**src/rtl/mmio_led_pkg.sv**
```systemverilog
// Shared definitions for the memory-mapped LED / interval-timer peripheral.
package mmio_led_pkg;

    localparam logic [7:0] LED_OFS    = 8'h00;
    localparam logic [7:0] CTRL_OFS   = 8'h04;
    localparam logic [7:0] PERIOD_OFS = 8'h08;
    localparam logic [7:0] COUNT_OFS  = 8'h0C;
    localparam logic [7:0] STATUS_OFS = 8'h10;

    localparam int CTRL_EN_BIT   = 0;
    localparam int CTRL_AUTO_BIT = 1;
    localparam int CTRL_DIR_BIT  = 2;

    localparam int STATUS_EXP_BIT = 0;

    typedef struct packed {
        logic dir;
        logic auto;
        logic en;
    } ctrl_t;

    // Rotate an LED pattern by one position: dir=0 left, dir=1 right.
    function automatic logic [7:0] rotate8(input logic [7:0] v, input logic dir);
        return dir ? {v[0], v[7:1]} : {v[6:0], v[7]};
    endfunction

endpackage

```
**src/rtl/mmio_led_timer_tick_gen.sv**
```systemverilog
// Prescaler: emits a one-cycle step every CLK_DIV clocks while running.
module tick_gen #(
    parameter int CLK_DIV = 16
) (
    input  logic clk,
    input  logic reset,
    input  logic run,
    input  logic restart,
    output logic step
);

    localparam int PW = (CLK_DIV > 1) ? $clog2(CLK_DIV) : 1;
    localparam logic [PW-1:0] LAST = PW'(CLK_DIV - 1);

    logic [PW-1:0] presc_q, presc_d;

    // A restart on the same edge as a wrap suppresses the step.
    assign step = run & ~restart & (presc_q == LAST);

    // Next prescaler value: held at zero when idle or restarting, wraps on step.
    always_comb begin
        presc_d = presc_q;
        if (restart || !run || step)
            presc_d = '0;
        else
            presc_d = presc_q + 1'b1;
    end

    // Prescaler register with synchronous active-low reset.
    always_ff @(posedge clk) begin
        if (!reset)
            presc_q <= '0;
        else
            presc_q <= presc_d;
    end

endmodule

```
**src/rtl/mmio_led_timer.sv**
```systemverilog
// LED register plus prescaled interval timer with optional auto-rotate,
// decoded from a 256-byte window on the core's data-memory bus.
module mmio_led_timer
    import mmio_led_pkg::*;
#(
    parameter logic [31:0] BASE_ADDR = 32'hFFFF_FF00,
    parameter int          CLK_DIV   = 16,
    parameter int          CNT_W     = 24
) (
    input  logic        clk,
    input  logic        reset,
    input  logic        MemWrite,
    input  logic [31:0] DataAdr,
    input  logic [31:0] WriteData,
    output logic        Sel,
    output logic [31:0] ReadData,
    output logic [7:0]  led,
    output logic        tick
);

    logic [7:0]       led_q, led_d;
    ctrl_t            ctrl_q, ctrl_d;
    logic [CNT_W-1:0] period_q, period_d;
    logic [CNT_W-1:0] count_q, count_d;
    logic             exp_q, exp_d;
    logic             tick_q, tick_d;

    logic [7:0] ofs;
    logic       we;
    logic       wr_led, wr_ctrl, wr_period, wr_status;
    ctrl_t      ctrl_wr;
    logic       restart, run, step, expire;
    logic       unused_wdata;

    assign ofs = DataAdr[7:0];
    assign Sel = (DataAdr[31:8] == BASE_ADDR[31:8]);
    assign we  = MemWrite & Sel;

    assign wr_led    = we && (ofs == LED_OFS);
    assign wr_ctrl   = we && (ofs == CTRL_OFS);
    assign wr_period = we && (ofs == PERIOD_OFS);
    assign wr_status = we && (ofs == STATUS_OFS);

    assign ctrl_wr = ctrl_t'(WriteData[2:0]);

    // Only a PERIOD write or an EN rising edge restarts the interval.
    assign restart = wr_period | (wr_ctrl & ctrl_wr.en & ~ctrl_q.en);
    assign run     = ctrl_q.en & (period_q != '0);
    assign expire  = step & (count_q == period_q - CNT_W'(1));

    assign unused_wdata = ^WriteData;

    tick_gen #(
        .CLK_DIV (CLK_DIV)
    ) u_tick_gen (
        .clk     (clk),
        .reset   (reset),
        .run     (run),
        .restart (restart),
        .step    (step)
    );

    // Register-file next state, with CPU-write vs timer-event priorities.
    always_comb begin
        led_d    = led_q;
        ctrl_d   = ctrl_q;
        period_d = period_q;
        count_d  = count_q;
        exp_d    = exp_q;
        tick_d   = expire;

        if (wr_led)
            led_d = WriteData[7:0];
        else if (expire && ctrl_q.auto)
            led_d = rotate8(led_q, ctrl_q.dir);

        if (wr_ctrl)
            ctrl_d = ctrl_wr;

        if (wr_period)
            period_d = WriteData[CNT_W-1:0];

        if (restart)
            count_d = '0;
        else if (step)
            count_d = expire ? '0 : count_q + CNT_W'(1);

        if (expire)
            exp_d = 1'b1;
        else if (wr_status && WriteData[STATUS_EXP_BIT])
            exp_d = 1'b0;
    end

    // State registers with synchronous active-low reset.
    always_ff @(posedge clk) begin
        if (!reset) begin
            led_q    <= '0;
            ctrl_q   <= '0;
            period_q <= '0;
            count_q  <= '0;
            exp_q    <= 1'b0;
            tick_q   <= 1'b0;
        end else begin
            led_q    <= led_d;
            ctrl_q   <= ctrl_d;
            period_q <= period_d;
            count_q  <= count_d;
            exp_q    <= exp_d;
            tick_q   <= tick_d;
        end
    end

    // Zero-latency load data; zero outside the window and at unmapped offsets.
    always_comb begin
        ReadData = '0;
        if (Sel) begin
            case (ofs)
                LED_OFS:    ReadData[7:0]       = led_q;
                CTRL_OFS:   ReadData[2:0]       = ctrl_q;
                PERIOD_OFS: ReadData[CNT_W-1:0] = period_q;
                COUNT_OFS:  ReadData[CNT_W-1:0] = count_q;
                STATUS_OFS: ReadData[0]         = exp_q;
                default:    ReadData            = '0;
            endcase
        end
    end

    assign led  = led_q;
    assign tick = tick_q;

endmodule

```
**config.mk**
```make
export PLATFORM = ihp-sg13g2
export DESIGN_NAME = mmio_led_timer
export DESIGN_NICKNAME = d
export VERILOG_FILES = /design/src/rtl/mmio_led_pkg.sv /design/src/rtl/mmio_led_timer_tick_gen.sv /design/src/rtl/mmio_led_timer.sv
export SDC_FILE = /design/constraint.sdc
export NUM_CORES = 1
export LEC_CHECK = 0
export BUFFER_PORTS_ARGS = -buffer_cell sg13g2_buf_2
export CAP_MARGIN = 10
export CORE_ASPECT_RATIO = 0.75
export CORE_UTILIZATION = 50
export DETAILED_ROUTE_END_ITERATION = 16
export GPL_TIMING_DRIVEN = 0
export PLACE_DENSITY = 0.77
export RECOVER_POWER = 50
export SETUP_SLACK_MARGIN = 0.5
export SLEW_MARGIN = 20
export SYNTH_ARGS = -nofsm -noshare
export SYNTH_HDL_FRONTEND = slang
export SYNTH_SLANG_ARGS = --single-unit
```
**constraint.sdc**
```tcl
create_clock -name clk -period 1.86 [get_ports clk]
set_input_delay 0.279 -clock clk [delete_from_list [all_inputs] [get_ports clk]]
set_output_delay 0.279 -clock clk [all_outputs]
set_load 0.05 [all_outputs]
```
**ihp-sg13g2_excerpts/config.mk**
```make
# Excerpt of ihp-sg13g2/config.mk
# The design's config.mk overrides what is set with ?=.
export DONT_USE_CELLS += \
sg13g2_lgcp_1 \
sg13g2_sighold \
sg13g2_slgcp_1 \
sg13g2_dfrbp_2
export IO_PLACER_V ?= Metal2
export IO_PLACER_H ?= Metal3
export MIN_ROUTING_LAYER    ?= Metal2
export MAX_ROUTING_LAYER    ?= Metal5
```
**ihp-sg13g2_excerpts/tech.lef**
```lef
# Excerpt of ihp-sg13g2/lef/sg13g2_tech.lef
LAYER Metal2
  TYPE ROUTING ;
  DIRECTION VERTICAL ;
  PITCH 0.48 ;
  WIDTH 0.20 ;
END Metal2
LAYER Metal3
  TYPE ROUTING ;
  DIRECTION HORIZONTAL ;
  PITCH 0.42 ;
  WIDTH 0.20 ;
END Metal3
LAYER Metal4
  TYPE ROUTING ;
  DIRECTION VERTICAL ;
  PITCH 0.48 ;
  WIDTH 0.20 ;
END Metal4
LAYER Metal5
  TYPE ROUTING ;
  DIRECTION HORIZONTAL ;
  PITCH 0.42 ;
  WIDTH 0.20 ;
END Metal5
# Excerpt of ihp-sg13g2/lef/sg13g2_stdcell.lef
SITE CoreSite
  CLASS CORE ;
  SIZE 0.48 BY 3.78 ;
END CoreSite
```
**ihp-sg13g2_excerpts/setRC.tcl**
```tcl
# Excerpt of ihp-sg13g2/setRC.tcl
# kohm/um and pF/um, for estimates until the routed wires are extracted.
set_layer_rc -layer Metal2 -resistance 2.53519E-03 -capacitance 1.69121E-04
set_layer_rc -layer Metal3 -resistance 1.54329E-03 -capacitance 1.82832E-04
set_layer_rc -layer Metal4 -resistance 6.31424E-04 -capacitance 1.66454E-04
set_layer_rc -layer Metal5 -resistance 6.84051E-04 -capacitance 8.57431E-05
set_wire_rc -signal -resistance 2.07259E-03 -capacitance 1.73072E-04
set_wire_rc -clock -resistance 2.48603E-03 -capacitance 1.44812E-04
```
**ihp-sg13g2_excerpts/cells.lib**
```liberty
/* An excerpt, not the whole library; the values are those that the flow read. Cells: for some kinds
   of gate, the type with the most total area after synthesis (run 1). It also covers part of the
   worst setup path after layout (run 1). Delay tables are given for some arcs of that path. Other
   cells, attributes and tables are omitted. */
/* ihp-sg13g2/lib/sg13g2_stdcell_typ_1p20V_25C.lib */
library (sg13g2_stdcell_typ_1p20V_25C) {
  delay_model : table_lookup;
  capacitive_load_unit (1,pf);
  leakage_power_unit : "1pW";
  time_unit : "1ns";
  voltage_unit : "1V";
  nom_temperature : 25;
  nom_voltage : 1.2;
  operating_conditions (sg13g2_stdcell_typ_1p20V_25C) {
    process : 1;
    temperature : 25;
    voltage : 1.2;
  }
  lu_table_template (TIMING_DELAY_7x7ds1) {
    variable_1 : input_net_transition;
    variable_2 : total_output_net_capacitance;
  }
  cell (sg13g2_a21oi_1) {
    area : 9.072;
    cell_leakage_power : 114.477;
    pin (Y) {
      direction : "output";
      function : "!((A1*A2)+B1)";
    }
    pin (A1) {
      direction : "input";
      capacitance : 0.00301392;
    }
    pin (A2) {
      direction : "input";
      capacitance : 0.00304949;
    }
    pin (B1) {
      direction : "input";
      capacitance : 0.00287829;
    }
  }
  cell (sg13g2_buf_8) {
    area : 23.5872;
    pin (X) {
      direction : "output";
      function : "A";
      timing () {
        related_pin : "A";
        timing_sense : positive_unate;
        timing_type : combinational;
        cell_fall (TIMING_DELAY_7x7ds1) {
          index_1 ("0.0186, 0.0966, 0.174, 0.3294, 0.6408, 1.263, 2.5074");
          index_2 ("0.001, 0.1872, 0.312, 0.5184, 0.864, 1.44, 2.4");
          values ( \
            "0.0630408, 0.128584, 0.164302, 0.222447, 0.319423, 0.480942, 0.749679", \
            "0.100198, 0.166951, 0.202729, 0.260967, 0.357986, 0.519298, 0.787991", \
            "0.124937, 0.193854, 0.229647, 0.287936, 0.384826, 0.546217, 0.814808", \
            "0.160674, 0.234479, 0.270332, 0.328381, 0.425315, 0.58644, 0.855168", \
            "0.209615, 0.292884, 0.329405, 0.386781, 0.483137, 0.643491, 0.912004", \
            "0.270826, 0.368124, 0.405768, 0.465241, 0.5607, 0.720198, 0.98756", \
            "0.347584, 0.465706, 0.509064, 0.569767, 0.666411, 0.82741, 1.09411" \
          );
        }
      }
    }
    pin (A) {
      direction : "input";
      capacitance : 0.00856578;
    }
  }
  cell (sg13g2_dfrbpq_1) {
    area : 48.9888;
    cell_leakage_power : 510.516;
    pin (Q) {
      direction : "output";
      function : "IQ";
    }
    pin (CLK) {
      direction : "input";
      capacitance : 0.00276968;
    }
    pin (D) {
      direction : "input";
      capacitance : 0.00141962;
    }
    pin (RESET_B) {
      direction : "input";
      capacitance : 0.00508666;
    }
    ff (IQ,IQN) {
      clear : "RESET_B'";
      clocked_on : "CLK";
      next_state : "D";
    }
  }
  cell (sg13g2_nand2_1) {
    area : 7.2576;
    cell_leakage_power : 81.2456;
    pin (Y) {
      direction : "output";
      function : "!(A*B)";
    }
    pin (A) {
      direction : "input";
      capacitance : 0.00288593;
    }
    pin (B) {
      direction : "input";
      capacitance : 0.00297812;
    }
  }
  cell (sg13g2_nand3_1) {
    area : 9.072;
    pin (Y) {
      direction : "output";
      function : "!(A*B*C)";
      timing () {
        related_pin : "C";
        timing_sense : negative_unate;
        timing_type : combinational;
        cell_rise (TIMING_DELAY_7x7ds1) {
          index_1 ("0.0186, 0.0966, 0.174, 0.3294, 0.6408, 1.263, 2.5074");
          index_2 ("0.001, 0.0234, 0.039, 0.0648, 0.108, 0.18, 0.3");
          values ( \
            "0.0313866, 0.0958941, 0.139441, 0.211636, 0.330721, 0.53022, 0.861751", \
            "0.0617536, 0.139592, 0.184045, 0.255866, 0.375537, 0.575159, 0.906614", \
            "0.0792797, 0.175198, 0.224006, 0.298042, 0.417999, 0.617091, 0.948859", \
            "0.102656, 0.231595, 0.291776, 0.376799, 0.503878, 0.705288, 1.03718", \
            "0.132787, 0.314283, 0.394878, 0.504831, 0.656829, 0.876483, 1.21634", \
            "0.167397, 0.421963, 0.536974, 0.685804, 0.887002, 1.15827, 1.54223", \
            "0.202573, 0.555001, 0.719473, 0.935239, 1.21367, 1.58174, 2.07117" \
          );
        }
      }
    }
    pin (A) {
      direction : "input";
      capacitance : 0.00287977;
    }
    pin (B) {
      direction : "input";
      capacitance : 0.00300949;
    }
    pin (C) {
      direction : "input";
      capacitance : 0.00297917;
    }
  }
  cell (sg13g2_or4_1) {
    area : 14.5152;
    pin (X) {
      direction : "output";
      function : "(A+B+C+D)";
      timing () {
        related_pin : "C";
        timing_sense : positive_unate;
        timing_type : combinational;
        cell_fall (TIMING_DELAY_7x7ds1) {
          index_1 ("0.0186, 0.0966, 0.174, 0.3294, 0.6408, 1.263, 2.5074");
          index_2 ("0.001, 0.0234, 0.039, 0.0648, 0.108, 0.18, 0.3");
          values ( \
            "0.166238, 0.252877, 0.294672, 0.356589, 0.454799, 0.615515, 0.882243", \
            "0.191865, 0.279143, 0.320768, 0.382448, 0.481033, 0.642073, 0.908289", \
            "0.213231, 0.301363, 0.343039, 0.405562, 0.50387, 0.664672, 0.931329", \
            "0.247228, 0.338341, 0.380683, 0.443769, 0.542969, 0.704174, 0.971078", \
            "0.297217, 0.393971, 0.437515, 0.501449, 0.600507, 0.762731, 1.03029", \
            "0.365647, 0.474943, 0.520786, 0.586176, 0.686071, 0.84759, 1.11574", \
            "0.463388, 0.592386, 0.643482, 0.712625, 0.816076, 0.978397, 1.24595" \
          );
        }
      }
    }
    pin (A) {
      direction : "input";
      capacitance : 0.00258785;
    }
    pin (B) {
      direction : "input";
      capacitance : 0.00249715;
    }
    pin (C) {
      direction : "input";
      capacitance : 0.00246439;
    }
    pin (D) {
      direction : "input";
      capacitance : 0.00238229;
    }
  }
  cell (sg13g2_xnor2_1) {
    area : 14.5152;
    cell_leakage_power : 194.767;
    pin (Y) {
      direction : "output";
      function : "!(A^B)";
    }
    pin (A) {
      direction : "input";
      capacitance : 0.00562179;
    }
    pin (B) {
      direction : "input";
      capacitance : 0.00508831;
    }
  }
}
```
# The excerpt's cells in the synthesized netlist (run 1)
[synth_cell_usage]
columns = ["cell_type", "count", "total_area_um2"]
rows = [
  ["dfrbpq_1", 65, 3184.3],
  ["a21oi_1", 54, 489.9],
  ["nand2_1", 58, 420.9],
  ["xnor2_1", 25, 362.9],
  ["nand3_1", 18, 163.3],
  ["buf_8", 5, 117.9],
  ["or4_1", 6, 87.1],
  ["types not in the excerpt (31)", 364, 3807.4],
  ["all cells", 595, 8633.7],
]

# Worst setup path after layout (run 1), arc by arc
# Extracted parasitics: loads include the wires, and delays are computed at the effective capacitance, not at the whole load.
[layout_path_start]
kind = "reg-to-reg"
launch_clk_at_ns = 0.2975
[layout_arcs]
columns = ["cell_type", "pins", "edge_in_out", "wire_delay_in_ns", "in_slew_ns", "fanout", "output_load_pF", "arc_delay_ns", "out_arrival_ns"]
rows = [
  ["dfrbpq_2", "CLK to Q", "rise to fall", 0.0000, 0.0289, 1, 0.0139, 0.1892, 0.4866],
  ["buf_8", "A to X", "fall to fall", 0.0003, 0.0344, 2, 0.0234, 0.0784, 0.5653],
  ["or4_1", "B to X", "fall to fall", 0.0006, 0.0244, 1, 0.0104, 0.2198, 0.7856],
  ["buf_8", "A to X", "fall to fall", 0.0001, 0.0644, 2, 0.0273, 0.0941, 0.8798],
  ["buf_16", "A to X", "fall to fall", 0.0004, 0.0267, 4, 0.0176, 0.0699, 0.9502],
  ["or3_1", "C to X", "fall to fall", 0.0001, 0.0196, 2, 0.0192, 0.1736, 1.1239],
  ["buf_8", "A to X", "fall to fall", 0.0003, 0.0856, 2, 0.0210, 0.1021, 1.2263],
  ["buf_8", "A to X", "fall to fall", 0.0002, 0.0254, 2, 0.0079, 0.0687, 1.2952],
  ["or4_1", "C to X", "fall to fall", 0.0001, 0.0189, 1, 0.0085, 0.1953, 1.4906],
  ["a21o_1", "A2 to X", "fall to fall", 0.0002, 0.0589, 1, 0.0087, 0.1389, 1.6297],
  ["a21oi_2", "A1 to Y", "fall to rise", 0.0001, 0.0430, 4, 0.0174, 0.0996, 1.7294],
  ["buf_1", "A to X", "rise to rise", 0.0003, 0.1034, 1, 0.0044, 0.0948, 1.8245],
  ["nand4_1", "D to Y", "rise to fall", 0.0000, 0.0305, 1, 0.0081, 0.1434, 1.9679],
  ["buf_4", "A to X", "fall to fall", 0.0001, 0.1334, 8, 0.0416, 0.1401, 2.1082],
  ["nand3_1", "C to Y", "fall to rise", 0.0012, 0.0482, 1, 0.0042, 0.0530, 2.1624],
  ["a21oi_1", "A2 to Y", "rise to fall", 0.0000, 0.0551, 1, 0.0047, 0.0735, 2.2360],
]
[layout_path_end]
t_arrival_ns = 2.2360
t_required_ns = 2.0290
slack_ns = -0.2070

==> metrics.md, run 1 <==
| Metric | Value |
|---|---|
| Critical path startpoint category | `register` |
| Crit path DAT | `2.24 ns` |
| Fillers | `593` |
| Num rows | `29` |
| Clk pwr share | `0.476` |
| Share of layout cells above drive strength 1 | `0.339` |
| Top_reg_cell synth | `dfrbpq_1` |
| Gp weighted congestion | `0.524` |
| Min Hold Slack | `0.148 ns` |
| Final core occ | `0.821` |
| Tapcell Cnt | `0` |
| Initial DRC count | `476` |
| Max_cap viols | `0` |
| Setup Skew | `about 0.0040 ns` |
| DR pass1 iterations | `5` |
| CTS max path bufs | `2` |
| Vias | `5440` |
| Logic pwr share | `0.046` |
| Die width | `187 µm` |
| Post-synth cell types | `38` |
| Pre-CTS setup slack | `-0.723 ns` |
| Synth Cell Area | `8630 µm²` |
| Fin cells | `869` |
| Synthesized area per cell | `~15 µm²` |
| Setup ws final | `-0.207 ns` |
| Cell count of the worst reg-to-reg path | `15` |
| Crit-path cells | `buf_8, or4_1, buf_8, buf_16, or3_1, buf_8, buf_8, or4_1, a21o_1, a21oi_2, buf_1, nand4_1, buf_4, nand3_1, a21oi_1` |
| Min-delay worst type | `in -> reg` |
| Min Clock Period, post-route | `roughly 2.1 ns` |
| Failing checks | `fanout limit, setup timing` |
| Vias per inst | `roughly 6.3` |
| I/O Pins | `109` |
| Die area | `27800 µm²` |
| RSZ-0062 raised after global routing | `yes` |
| N_diodes | `0` |
| Final Slew Violations | `0` |
| Cells after synthesis | `about 600` |
| # DRC | `0` |
| Routed len/inst | `about 30 µm` |
| CP Capture Type | `register` |
| P per Cell Area | `around 290 nW/µm²` |
| Register share of total power | `0.478` |
| Crit Reg-Reg Endpoint | `led[4]` |
| Routed Metal3 length | `11300 µm` |
| Multi-input logic area | `a little over 5000 µm²` |
| LEAKAGE | `338 nW` |
| Sw frac | `0.169` |
| Port buffer count | `91` |
| Syn-to-layout area delta | `57.7%` |
| R2R Setup Slk | `-0.21 ns` |
| CTS tree | `built` |
| Setup TNS | `-6.25 ns` |
| Sequential cell area | `around 3200 µm²` |
| Final #Nets | `923` |
| Psw | `about 670 µW` |
| Clk sinks | `65` |
| Die Ht | `149 µm` |
| Worst-path fanout max | `8` |
| WL Metal4 | `2030 µm` |
| Slowest Stage Delay on Critical Path | `between 0.2 and 0.25 ns` |
| Final Cycle Share | `1.11` |
| Total Wirelength | `around 26000 µm` |
| Half-perimeter wire length after placement | `around 17000 µm` |
| Worst-path clk slew | `roughly 0.030 ns` |
| Initial Util | `0.521` |
| Clock Root Buffer | `buf_8` |
| Proportion of netlist area held by the largest area contributor | `0.369` |
| Worst Setup EP | `led[4]` |
| Worst relative slew slack | `0.862` |
| CP Launch Point | `period_q[0]` |
| CTS Buf Count | `17` |
| Reg-to-Reg Start | `period_q[0]` |
| Final setup fails | `53` |
| Post-CTS Hold Buffers | `0` |
| Max Freq | `about 480 MHz` |
| Largest net degree at the start of global routing | `17` |
| Final Hold Viols | `0` |
| WL Metal2 | `12800 µm` |
| CP Class | `reg -> reg` |
| CORE AREA | `roughly 17000 µm²` |
| Sequential cell area fraction in the yosys report | `0.369` |
| Worst Tran Pin Value | `0.347 ns` |
| Vias in the first global route | `approximately 5300` |
| Total gr overflow | `0` |
| FF+latch count, synth | `65` |
| Synth Warn # | `1` |
| CP dominant cell by count | `buf_8` |
| CP required | `2.03 ns` |
| Top post-synthesis cells by area | `dfrbpq_1 (37%), a21oi_1 (5.7%), nand2_1 (4.9%), xnor2_1 (4.2%), buf_1 (4.0%)` |
| First-pass GRT wire length | `37900 µm` |
| Worst-Skew Late Latency | `around 0.3 ns` |
| Worst vdd ir | `4920 µV` |
| Cell Int Power | `3.29 mW` |
| Antenna Violating Nets Remaining | `0` |
| GRT Overall Usage | `0.121` |
| Max-fanout violation count | `1` |
| Initial antenna violation count | `0` |
| Cells after DPL | `785` |
| H-tree levels | `4` |
| Dominant cell type by area after synthesis | `dfrbpq_1` |
| CP max-delay cell | `or4_1` |
| Outcome | `finished, violations left` |
## per-stage QoR
step	instance area [µm²]	power [mW]
2_1_floorplan	9390	1.97
3_3_place_gp	10200	2.03
3_5_place_dp	10400	2.03
4_1_cts	13100	3.93
5_1_grt	13600	4.04
6_report	13600	3.96
## what timing repair did
item / 4_1_cts / 5_1_grt
hold endpoints to repair: 0 / 0
pin swaps: 56 / 45
gates resized for setup: 194 / 58
setup buffers: 38 / 14
setup endpoints to repair: 86 / 89
cloned: 0 / 0
## cell usage in the layout (no fill, tap or decap), types with 10 or more instances in the layout
cell / netlist / routed
a21oi_1: 54 / 28
a21oi_2: 2 / 28
a22oi_1: 26 / 26
and3_1: 10 / 10
and4_1: 12 / 12
buf_1: 48 / 84
buf_16: 0 / 46
buf_2: 6 / 65
buf_8: 5 / 51
dfrbpq_1: 65 / 64
inv_1: 9 / 23
nand2_1: 58 / 33
nand2_2: 1 / 26
nand2b_1: 32 / 32
nand3_1: 18 / 18
nand4_1: 20 / 20
nor2_1: 43 / 11
nor2_2: 20 / 52
nor2b_1: 16 / 16
o21ai_1: 27 / 27
tiehi: 1 / 65
xnor2_1: 25 / 25
xor2_1: 21 / 21
## logic make-up (layout without fill, tap and decap cells)
family                 Yosys count  count (layout)  synth area share
AND/OR/NAND/NOR                281             281             0.317
AO/OA/AOI/OAI                  116             116             0.132
buffers and inverters           76             279            0.0794
flip-flops                      65              65             0.369
XOR/XNOR                        46              46            0.0773
multiplexers                     9               9            0.0235
other                            2              73           0.00168
## registers in the layout, summed over array words and instances (netlist names)
| register | cells |
|---|---|
| tick | 1 |
| u_tick_gen.presc_q | 4 |
| period_q | 24 |
| exp_q | 1 |
| ctrl_q | 3 |
| count_q | 24 |
| led | 8 |
## worst min path at each step
stage                     cells past startpoint             startpoint  slack (ns)                    end
final                                         3          WriteData[21]        0.15           period_q[21]
after global routing                          3          WriteData[21]        0.13           period_q[21]
after CTS                                     3          WriteData[21]        0.13           period_q[21]
after detailed placement                      1  u_tick_gen.presc_q[0]        0.29  u_tick_gen.presc_q[0]
after global placement                        1  u_tick_gen.presc_q[0]        0.28  u_tick_gen.presc_q[0]
after floorplan                               1  u_tick_gen.presc_q[0]        0.26  u_tick_gen.presc_q[0]
## cell type report
class,count,area share
tie cells,73,0.0389
multi-input cells,452,0.378
repair buffers,171,0.212
plain buffers,67,0.0718
inverters,9,0.00400
clock buffers,17,0.0550
flip-flops and latches,65,0.234
clock inverters,15,0.00600
## power groups by stage
| stage | Clock, mW | Sequential, mW | Combinational, mW |
|---|---|---|---|
| 2_1_floorplan | 0 | 1.91 | 0.0622 |
| 3_3_place_gp | 0 | 1.91 | 0.116 |
| 3_5_place_dp | 0 | 1.91 | 0.126 |
| 4_1_cts | 1.89 | 1.89 | 0.155 |
| 5_1_grt | 1.96 | 1.89 | 0.193 |
| 6_report | 1.88 | 1.89 | 0.182 |
## synthesized netlist by cell type, drive strengths merged, types with 10 or more instances
cell    count
xor2       21
and4       13
nand3      18
nor3       15
nand2b     32
nor2       63
o21ai      27
a22oi      26
nor2b      16
nor4       14
a21oi      56
nand4      20
dfrbpq     65
and3       10
nand2      59
xnor2      25
buf        67
## metal layers
metal | GRT usage | vias to the layer above | share of wire
Metal5 | 0 | - | 0.0034
Metal4 | 0.00259 | 18 | 0.077
Metal3 | 0.190 | 353 | 0.43
Metal2 | 0.303 | 2492 | 0.49
Metal1 | - | 2577 | -
## worst max-delay path, delay by kind of cell (launching register included)
kind                   cells  cell delay [ns]
buffers and inverters      7             0.64
AND/OR/NAND/NOR            5             0.78
flip-flops                 1             0.19
AO/OA/AOI/OAI              3             0.31
(Power assumes the default switching activity.)
==> run 2: changes to the inputs <==
--- a/config.mk
+++ b/config.mk
@@ -12,7 +12,7 @@
 export DETAILED_ROUTE_END_ITERATION = 16
 export GPL_TIMING_DRIVEN = 0
 export PLACE_DENSITY = 0.77
-export RECOVER_POWER = 50
+export RECOVER_POWER = 25
 export SETUP_SLACK_MARGIN = 0.5
 export SLEW_MARGIN = 20
 export SYNTH_ARGS = -nofsm -noshare
==> metrics.md, run 2 (synthesis results as in run 1) <==
| Metric | Value |
|---|---|
| Num rows | `29` |
| Largest net degree at the start of global routing | `17` |
| Sw frac | `0.170` |
| CP dominant cell by count | `buf_8` |
| RSZ-0062 raised after global routing | `yes` |
| Max Freq | `482 MHz` |
| Worst-Skew Late Latency | `0.30 ns` |
| Setup Skew | `about 0.0033 ns` |
| Fillers | `around 590` |
| CTS tree | `built` |
| Setup ws final | `-0.216 ns` |
| Initial DRC count | `485` |
| Share of layout cells above drive strength 1 | `0.339` |
| Min-delay worst type | `in -> reg` |
| Final #Nets | `~920` |
| N_diodes | `0` |
| First-pass GRT wire length | `37900 µm` |
| CP Class | `reg -> reg` |
| Min Clock Period, post-route | `2.08 ns` |
| Syn-to-layout area delta | `58.5%` |
| Pre-CTS setup slack | `-0.723 ns` |
| CP Depth | `15` |
| Total Wirelength | `~26000 µm` |
| CP max-delay cell | `or4_1` |
| Crit path max-delay family | `simple AND/OR/NAND/NOR gates` |
| Slowest Stage Delay on Critical Path | `0.22 ns` |
| WP buf/inv | `7` |
| Worst vdd ir | `4920 µV` |
| Initial antenna violation count | `0` |
| Worst-path clk slew | `0.03 ns` |
| CP Capture Type | `register` |
| Final Hold Viols | `0` |
| Most frequent cells in the layout | `buf_1 (84), tiehi (65), dfrbpq_1 (64), buf_2 (63), nor2_2 (52)` |
| Vias in the first global route | `about 5300` |
| Cell Int Power | `3.29 mW` |
| Clk pwr share | `0.476` |
| Vias | `5367` |
| Crit Reg-Reg Endpoint | `led[4]` |
| Total gr overflow | `0` |
| H-tree levels | `4` |
| Register share of total power | `0.478` |
| Worst relative slew slack | `0.860` |
| Psw | `672 µW` |
| Initial Util | `0.521` |
| Critical path startpoint category | `register` |
| Logic pwr share | `0.046` |
| I/O Pins | `109` |
| Cell count of the worst reg-to-reg path | `15` |
| R2R Setup Slk | `-0.22 ns` |
| LEAKAGE | `336 nW` |
| Setup TNS | `-6.33 ns` |
| Worst-path fanout max | `8` |
| Antenna Violating Nets Remaining | `0` |
| Crit-path cells | `buf_8, or4_1, buf_8, buf_16, or3_1, buf_8, buf_8, or4_1, a21o_1, a21oi_2, buf_1, nand4_1, buf_4, nand3_1, a21oi_1` |
| CTS Buf Count | `17` |
| DR pass1 iterations | `5` |
| Tapcell Cnt | `0` |
| Die area | `27800 µm²` |
| Gp weighted congestion | `roughly 0.52` |
| Routed len/inst | `30.3 µm` |
| Max_cap viols | `0` |
| Final Slew Violations | `0` |
| Final setup fails | `45` |
| Vias per inst | `6.18` |
| Final Cycle Share | `1.12` |
| Worst Setup EP | `led[4]` |
| Worst Tran Pin Value | `0.351 ns` |
| Crit path DAT | `2.25 ns` |
| CORE AREA | `16600 µm²` |
| P per Cell Area | `289 nW/µm²` |
| Most common cell after layout, fill and taps aside | `buf_1` |
| CP required | `2.03 ns` |
| CP Launch Point | `period_q[0]` |
| Port buffer count | `91` |
| Die Ht | `~150 µm` |
| Max-fanout violation count | `1` |
| Reg-to-Reg Start | `period_q[0]` |
| Clk sinks | `between 60 and 70` |
| GRT Overall Usage | `0.121` |
| CTS max path bufs | `2` |
| Failing checks | `fanout limit, setup timing` |
| Half-perimeter wire length after placement | `17400 µm` |
| Outcome | `finished, violations left` |
| Die width | `approximately 190 µm` |
| # DRC | `0` |
| Clock Root Buffer | `buf_8` |
## run 2: power by group through the flow
| stage | combinational (mW) | clock, mW | sequential [mW] |
|---|---|---|---|
| finish | 0.182 | 1.89 | 1.89 |
| global route | 0.193 | 1.96 | 1.89 |
| CTS | 0.155 | 1.89 | 1.89 |
| detailed placement | 0.126 | 0 | 1.91 |
| global placement | 0.116 | 0 | 1.91 |
| floorplan | 0.0622 | 0 | 1.91 |
## run 2: how the worst min path moves through the flow
stage                     startpoint                    end  cells past startpoint
2_1_floorplan  u_tick_gen.presc_q[0]  u_tick_gen.presc_q[0]                      1
3_3_place_gp   u_tick_gen.presc_q[0]  u_tick_gen.presc_q[0]                      1
3_5_place_dp   u_tick_gen.presc_q[0]  u_tick_gen.presc_q[0]                      1
4_1_cts                WriteData[21]           period_q[21]                      3
5_1_grt                WriteData[21]           period_q[21]                      3
6_report               WriteData[21]           period_q[21]                      3
## run 2: final cells by class
type	instances	area, µm²	area share
Multi-Input combinational cell	452	5140	0.376
Sequential cell	65	3190	0.233
Timing Repair Buffer	171	2930	0.214
Buffer	67	1010	0.0741
Clock buffer	17	749	0.0548
Tie cell	73	530	0.0387
Clock inverter	15	81.6	0.00597
Inverter	9	54.4	0.00398
## run 2: tightest hold or removal path, cell delays in order
cell and delay (ns):
buf_2 0.06, nand2_2 0.03, a21oi_1 0.04
## run 2: what timing repair did
action	CTS	global route
resized for setup	194	58
setup endpoints to repair	86	89
hold buffers	0	0
pin swaps	56	45
setup buffers	38	14
## run 2: metrics by stage
stage                      util  instance area (µm²)  power, mW  hold WS [ns]  std cells
after detailed placement  0.628                10400       2.03         0.289        785
final                     0.826                13700       3.96         0.149        869
after global placement    0.616                10200       2.03         0.280        757
after global routing      0.826                13700       4.04         0.130        869
after floorplan               -                 9390       1.97         0.264        666
after CTS                 0.793                13100       3.93         0.134        855
## run 2: metal layers
layer	global-route usage	share of wire	routed length [µm]
Metal5	0	0.0013	34
Metal3	0.190	0.43	11400
Metal4	0.00259	0.075	1980
Metal2	0.303	0.49	12900
==> run 3: changes to the inputs <==
--- a/config.mk
+++ b/config.mk
@@ -8,6 +8,7 @@
 export BUFFER_PORTS_ARGS = -buffer_cell sg13g2_buf_2
 export CAP_MARGIN = 10
 export CORE_ASPECT_RATIO = 0.75
+export CORE_MARGIN = 22
 export CORE_UTILIZATION = 50
 export DETAILED_ROUTE_END_ITERATION = 16
 export GPL_TIMING_DRIVEN = 0
==> metrics.md, run 3 (synthesis results as in run 1) <==
| Metric | Value |
|---|---|
| Worst-path fanout max | `8` |
| Final Cycle Share | `1.15` |
| # DRC | `0` |
| Gp weighted congestion | `0.597` |
| Half-perimeter wire length after placement | `approximately 18000 µm` |
| Syn-to-layout area delta | `54.8%` |
| Share of layout cells above drive strength 1 | `0.332` |
| Post-CTS Hold Buffers | `0` |
| Port buffer count | `91` |
| I/O Pins | `around 110` |
| Hold path cells | `3` |
| Vias per inst | `6.33` |
| Max_cap viols | `0` |
| Crit-path cells | `buf_8, or4_1, buf_8, buf_16, or3_1, buf_8, buf_16, or3_1, a22oi_1, and4_2, nand4_1, buf_1, buf_1, buf_1, buf_2, a21oi_2` |
| CORE AREA | `roughly 17000 µm²` |
| Setup ws final | `-0.283 ns` |
| DR pass1 iterations | `4` |
| LEAKAGE | `roughly 350 nW` |
| Total Wirelength | `27300 µm` |
| Die Ht | `158 µm` |
| Die width | `just under 200 µm` |
| Num rows | `29` |
| Min Clock Period, post-route | `2.14 ns` |
| CP required | `2.03 ns` |
| CP Class | `reg -> reg` |
| Worst-path clk slew | `0.03 ns` |
| R2R Setup Slk | `-0.28 ns` |
| Final #Nets | `912` |
| WL Metal4 | `2530 µm` |
| Final setup fails | `34` |
| CP max-delay cell | `or4_1` |
| Clk sinks | `65` |
| H-tree levels | `4` |
| Die area | `30900 µm²` |
| First-pass GRT wire length | `37300 µm` |
| CTS tree | `built` |
| Slowest Stage Delay on Critical Path | `0.24 ns` |
| CP Capture Type | `register` |
| Min-delay worst type | `in -> reg` |
| Initial antenna violation count | `0` |
| Final instance area | `13400 µm²` |
| Worst Tran Pin Value | `0.380 ns` |
| Total gr overflow | `0` |
| GRT Overall Usage | `0.109` |
| Crit path DAT | `~2.3 ns` |
| Setup Skew | `just under 0.005 ns` |
| WP buf/inv | `9` |
| Failing checks | `fanout limit, setup timing` |
| Final Hold Viols | `0` |
| Clock Root Buffer | `buf_8` |
| Vias in the first global route | `5034` |
| Worst relative slew slack | `0.848` |
| Outcome | `finished, violations left` |
| Min Hold Slack | `between 0.1 and 0.15 ns` |
| Worst-Skew Late Latency | `0.30 ns` |
| Most common cell after layout, fill and taps aside | `buf_1` |
| Final core occ | `0.806` |
| Max-fanout violation count | `1` |
| Routed len/inst | `31.8 µm` |
| CTS max path bufs | `2` |
| Initial DRC count | `391` |
| Placed inst area | `10400 µm²` |
| Final Slew Violations | `0` |
| Worst vdd ir | `around 6000 µV` |
| Cell count of the worst reg-to-reg path | `16` |
| Most frequent cells in the layout | `buf_1 (78), buf_2 (66), dfrbpq_1 (65), tiehi (65), nor2_2 (52)` |
| Crit path max-delay family | `simple AND/OR/NAND/NOR gates` |
| P per Cell Area | `between 200 and 300 nW/µm²` |
| Tapcell Cnt | `0` |
| Routed Metal3 length | `11400 µm` |
| Antenna Violating Nets Remaining | `0` |
| CTS Buf Count | `17` |
| Setup TNS | `-7.74 ns` |
| N_diodes | `0` |
| Vias | `between 5000 and 6000` |
| WL Metal2 | `roughly 13000 µm` |
| Critical path startpoint category | `register` |
| Largest net degree at the start of global routing | `17` |
| Max Freq | `467 MHz` |
| Initial Util | `0.521` |
| CP Depth | `16` |
| RSZ-0062 raised after global routing | `yes` |
[run 3: worst paths after layout]
check                               end                  start
hold reg to reg   u_tick_gen.presc_q[0]  u_tick_gen.presc_q[0]
hold / removal             period_q[22]          WriteData[22]
setup reg to reg                  exp_q            period_q[0]
setup / recovery                  exp_q            period_q[0]
[run 3: final cells by class]
class	count	area [µm²]
Multi-Input combinational cell	452	5130
Fill cell	604	3210
Sequential cell	65	3180
Timing Repair Buffer	160	2740
Buffer	67	896
Clock buffer	17	749
Tie cell	73	530
Clock inverter	15	81.6
Inverter	9	54.4
[run 3: worst min-delay path, stage by stage]
cell and delay, ns:
buf_2 0.06, nand2_2 0.03, a21oi_1 0.04
[run 3: what timing repair did]
item	4_1_cts	5_1_grt
resized for setup	169	57
pin swaps	41	46
setup endpoints to repair	86	89
cloned	0	0
setup buffers	30	11
[run 3: routing by layer]
metal   vias to the layer above  share of wire  global-route usage
Metal5                        -         0.0038            0.000336
Metal4                       17          0.093             0.00613
Metal3                      375           0.42               0.164
Metal2                     2476           0.49               0.280
Metal1                     2562              -                   -
[run 3: power by group]
group          total, mW   switching [mW]  internal (mW)
Combinational      0.173           0.0949         0.0782
Clock               1.89            0.579           1.31
Sequential          1.89  0.0000000000699           1.89
[run 3: stage by stage]
stage          total power [mW]  setup WS (ns)  cells
4_1_cts                    3.94         -0.174    847
2_1_floorplan              1.97          0.128    666
3_5_place_dp               2.03         -0.726    785
5_1_grt                    4.04         -0.367    858
3_3_place_gp               2.03         -0.300    757
6_report                   3.96         -0.283    858
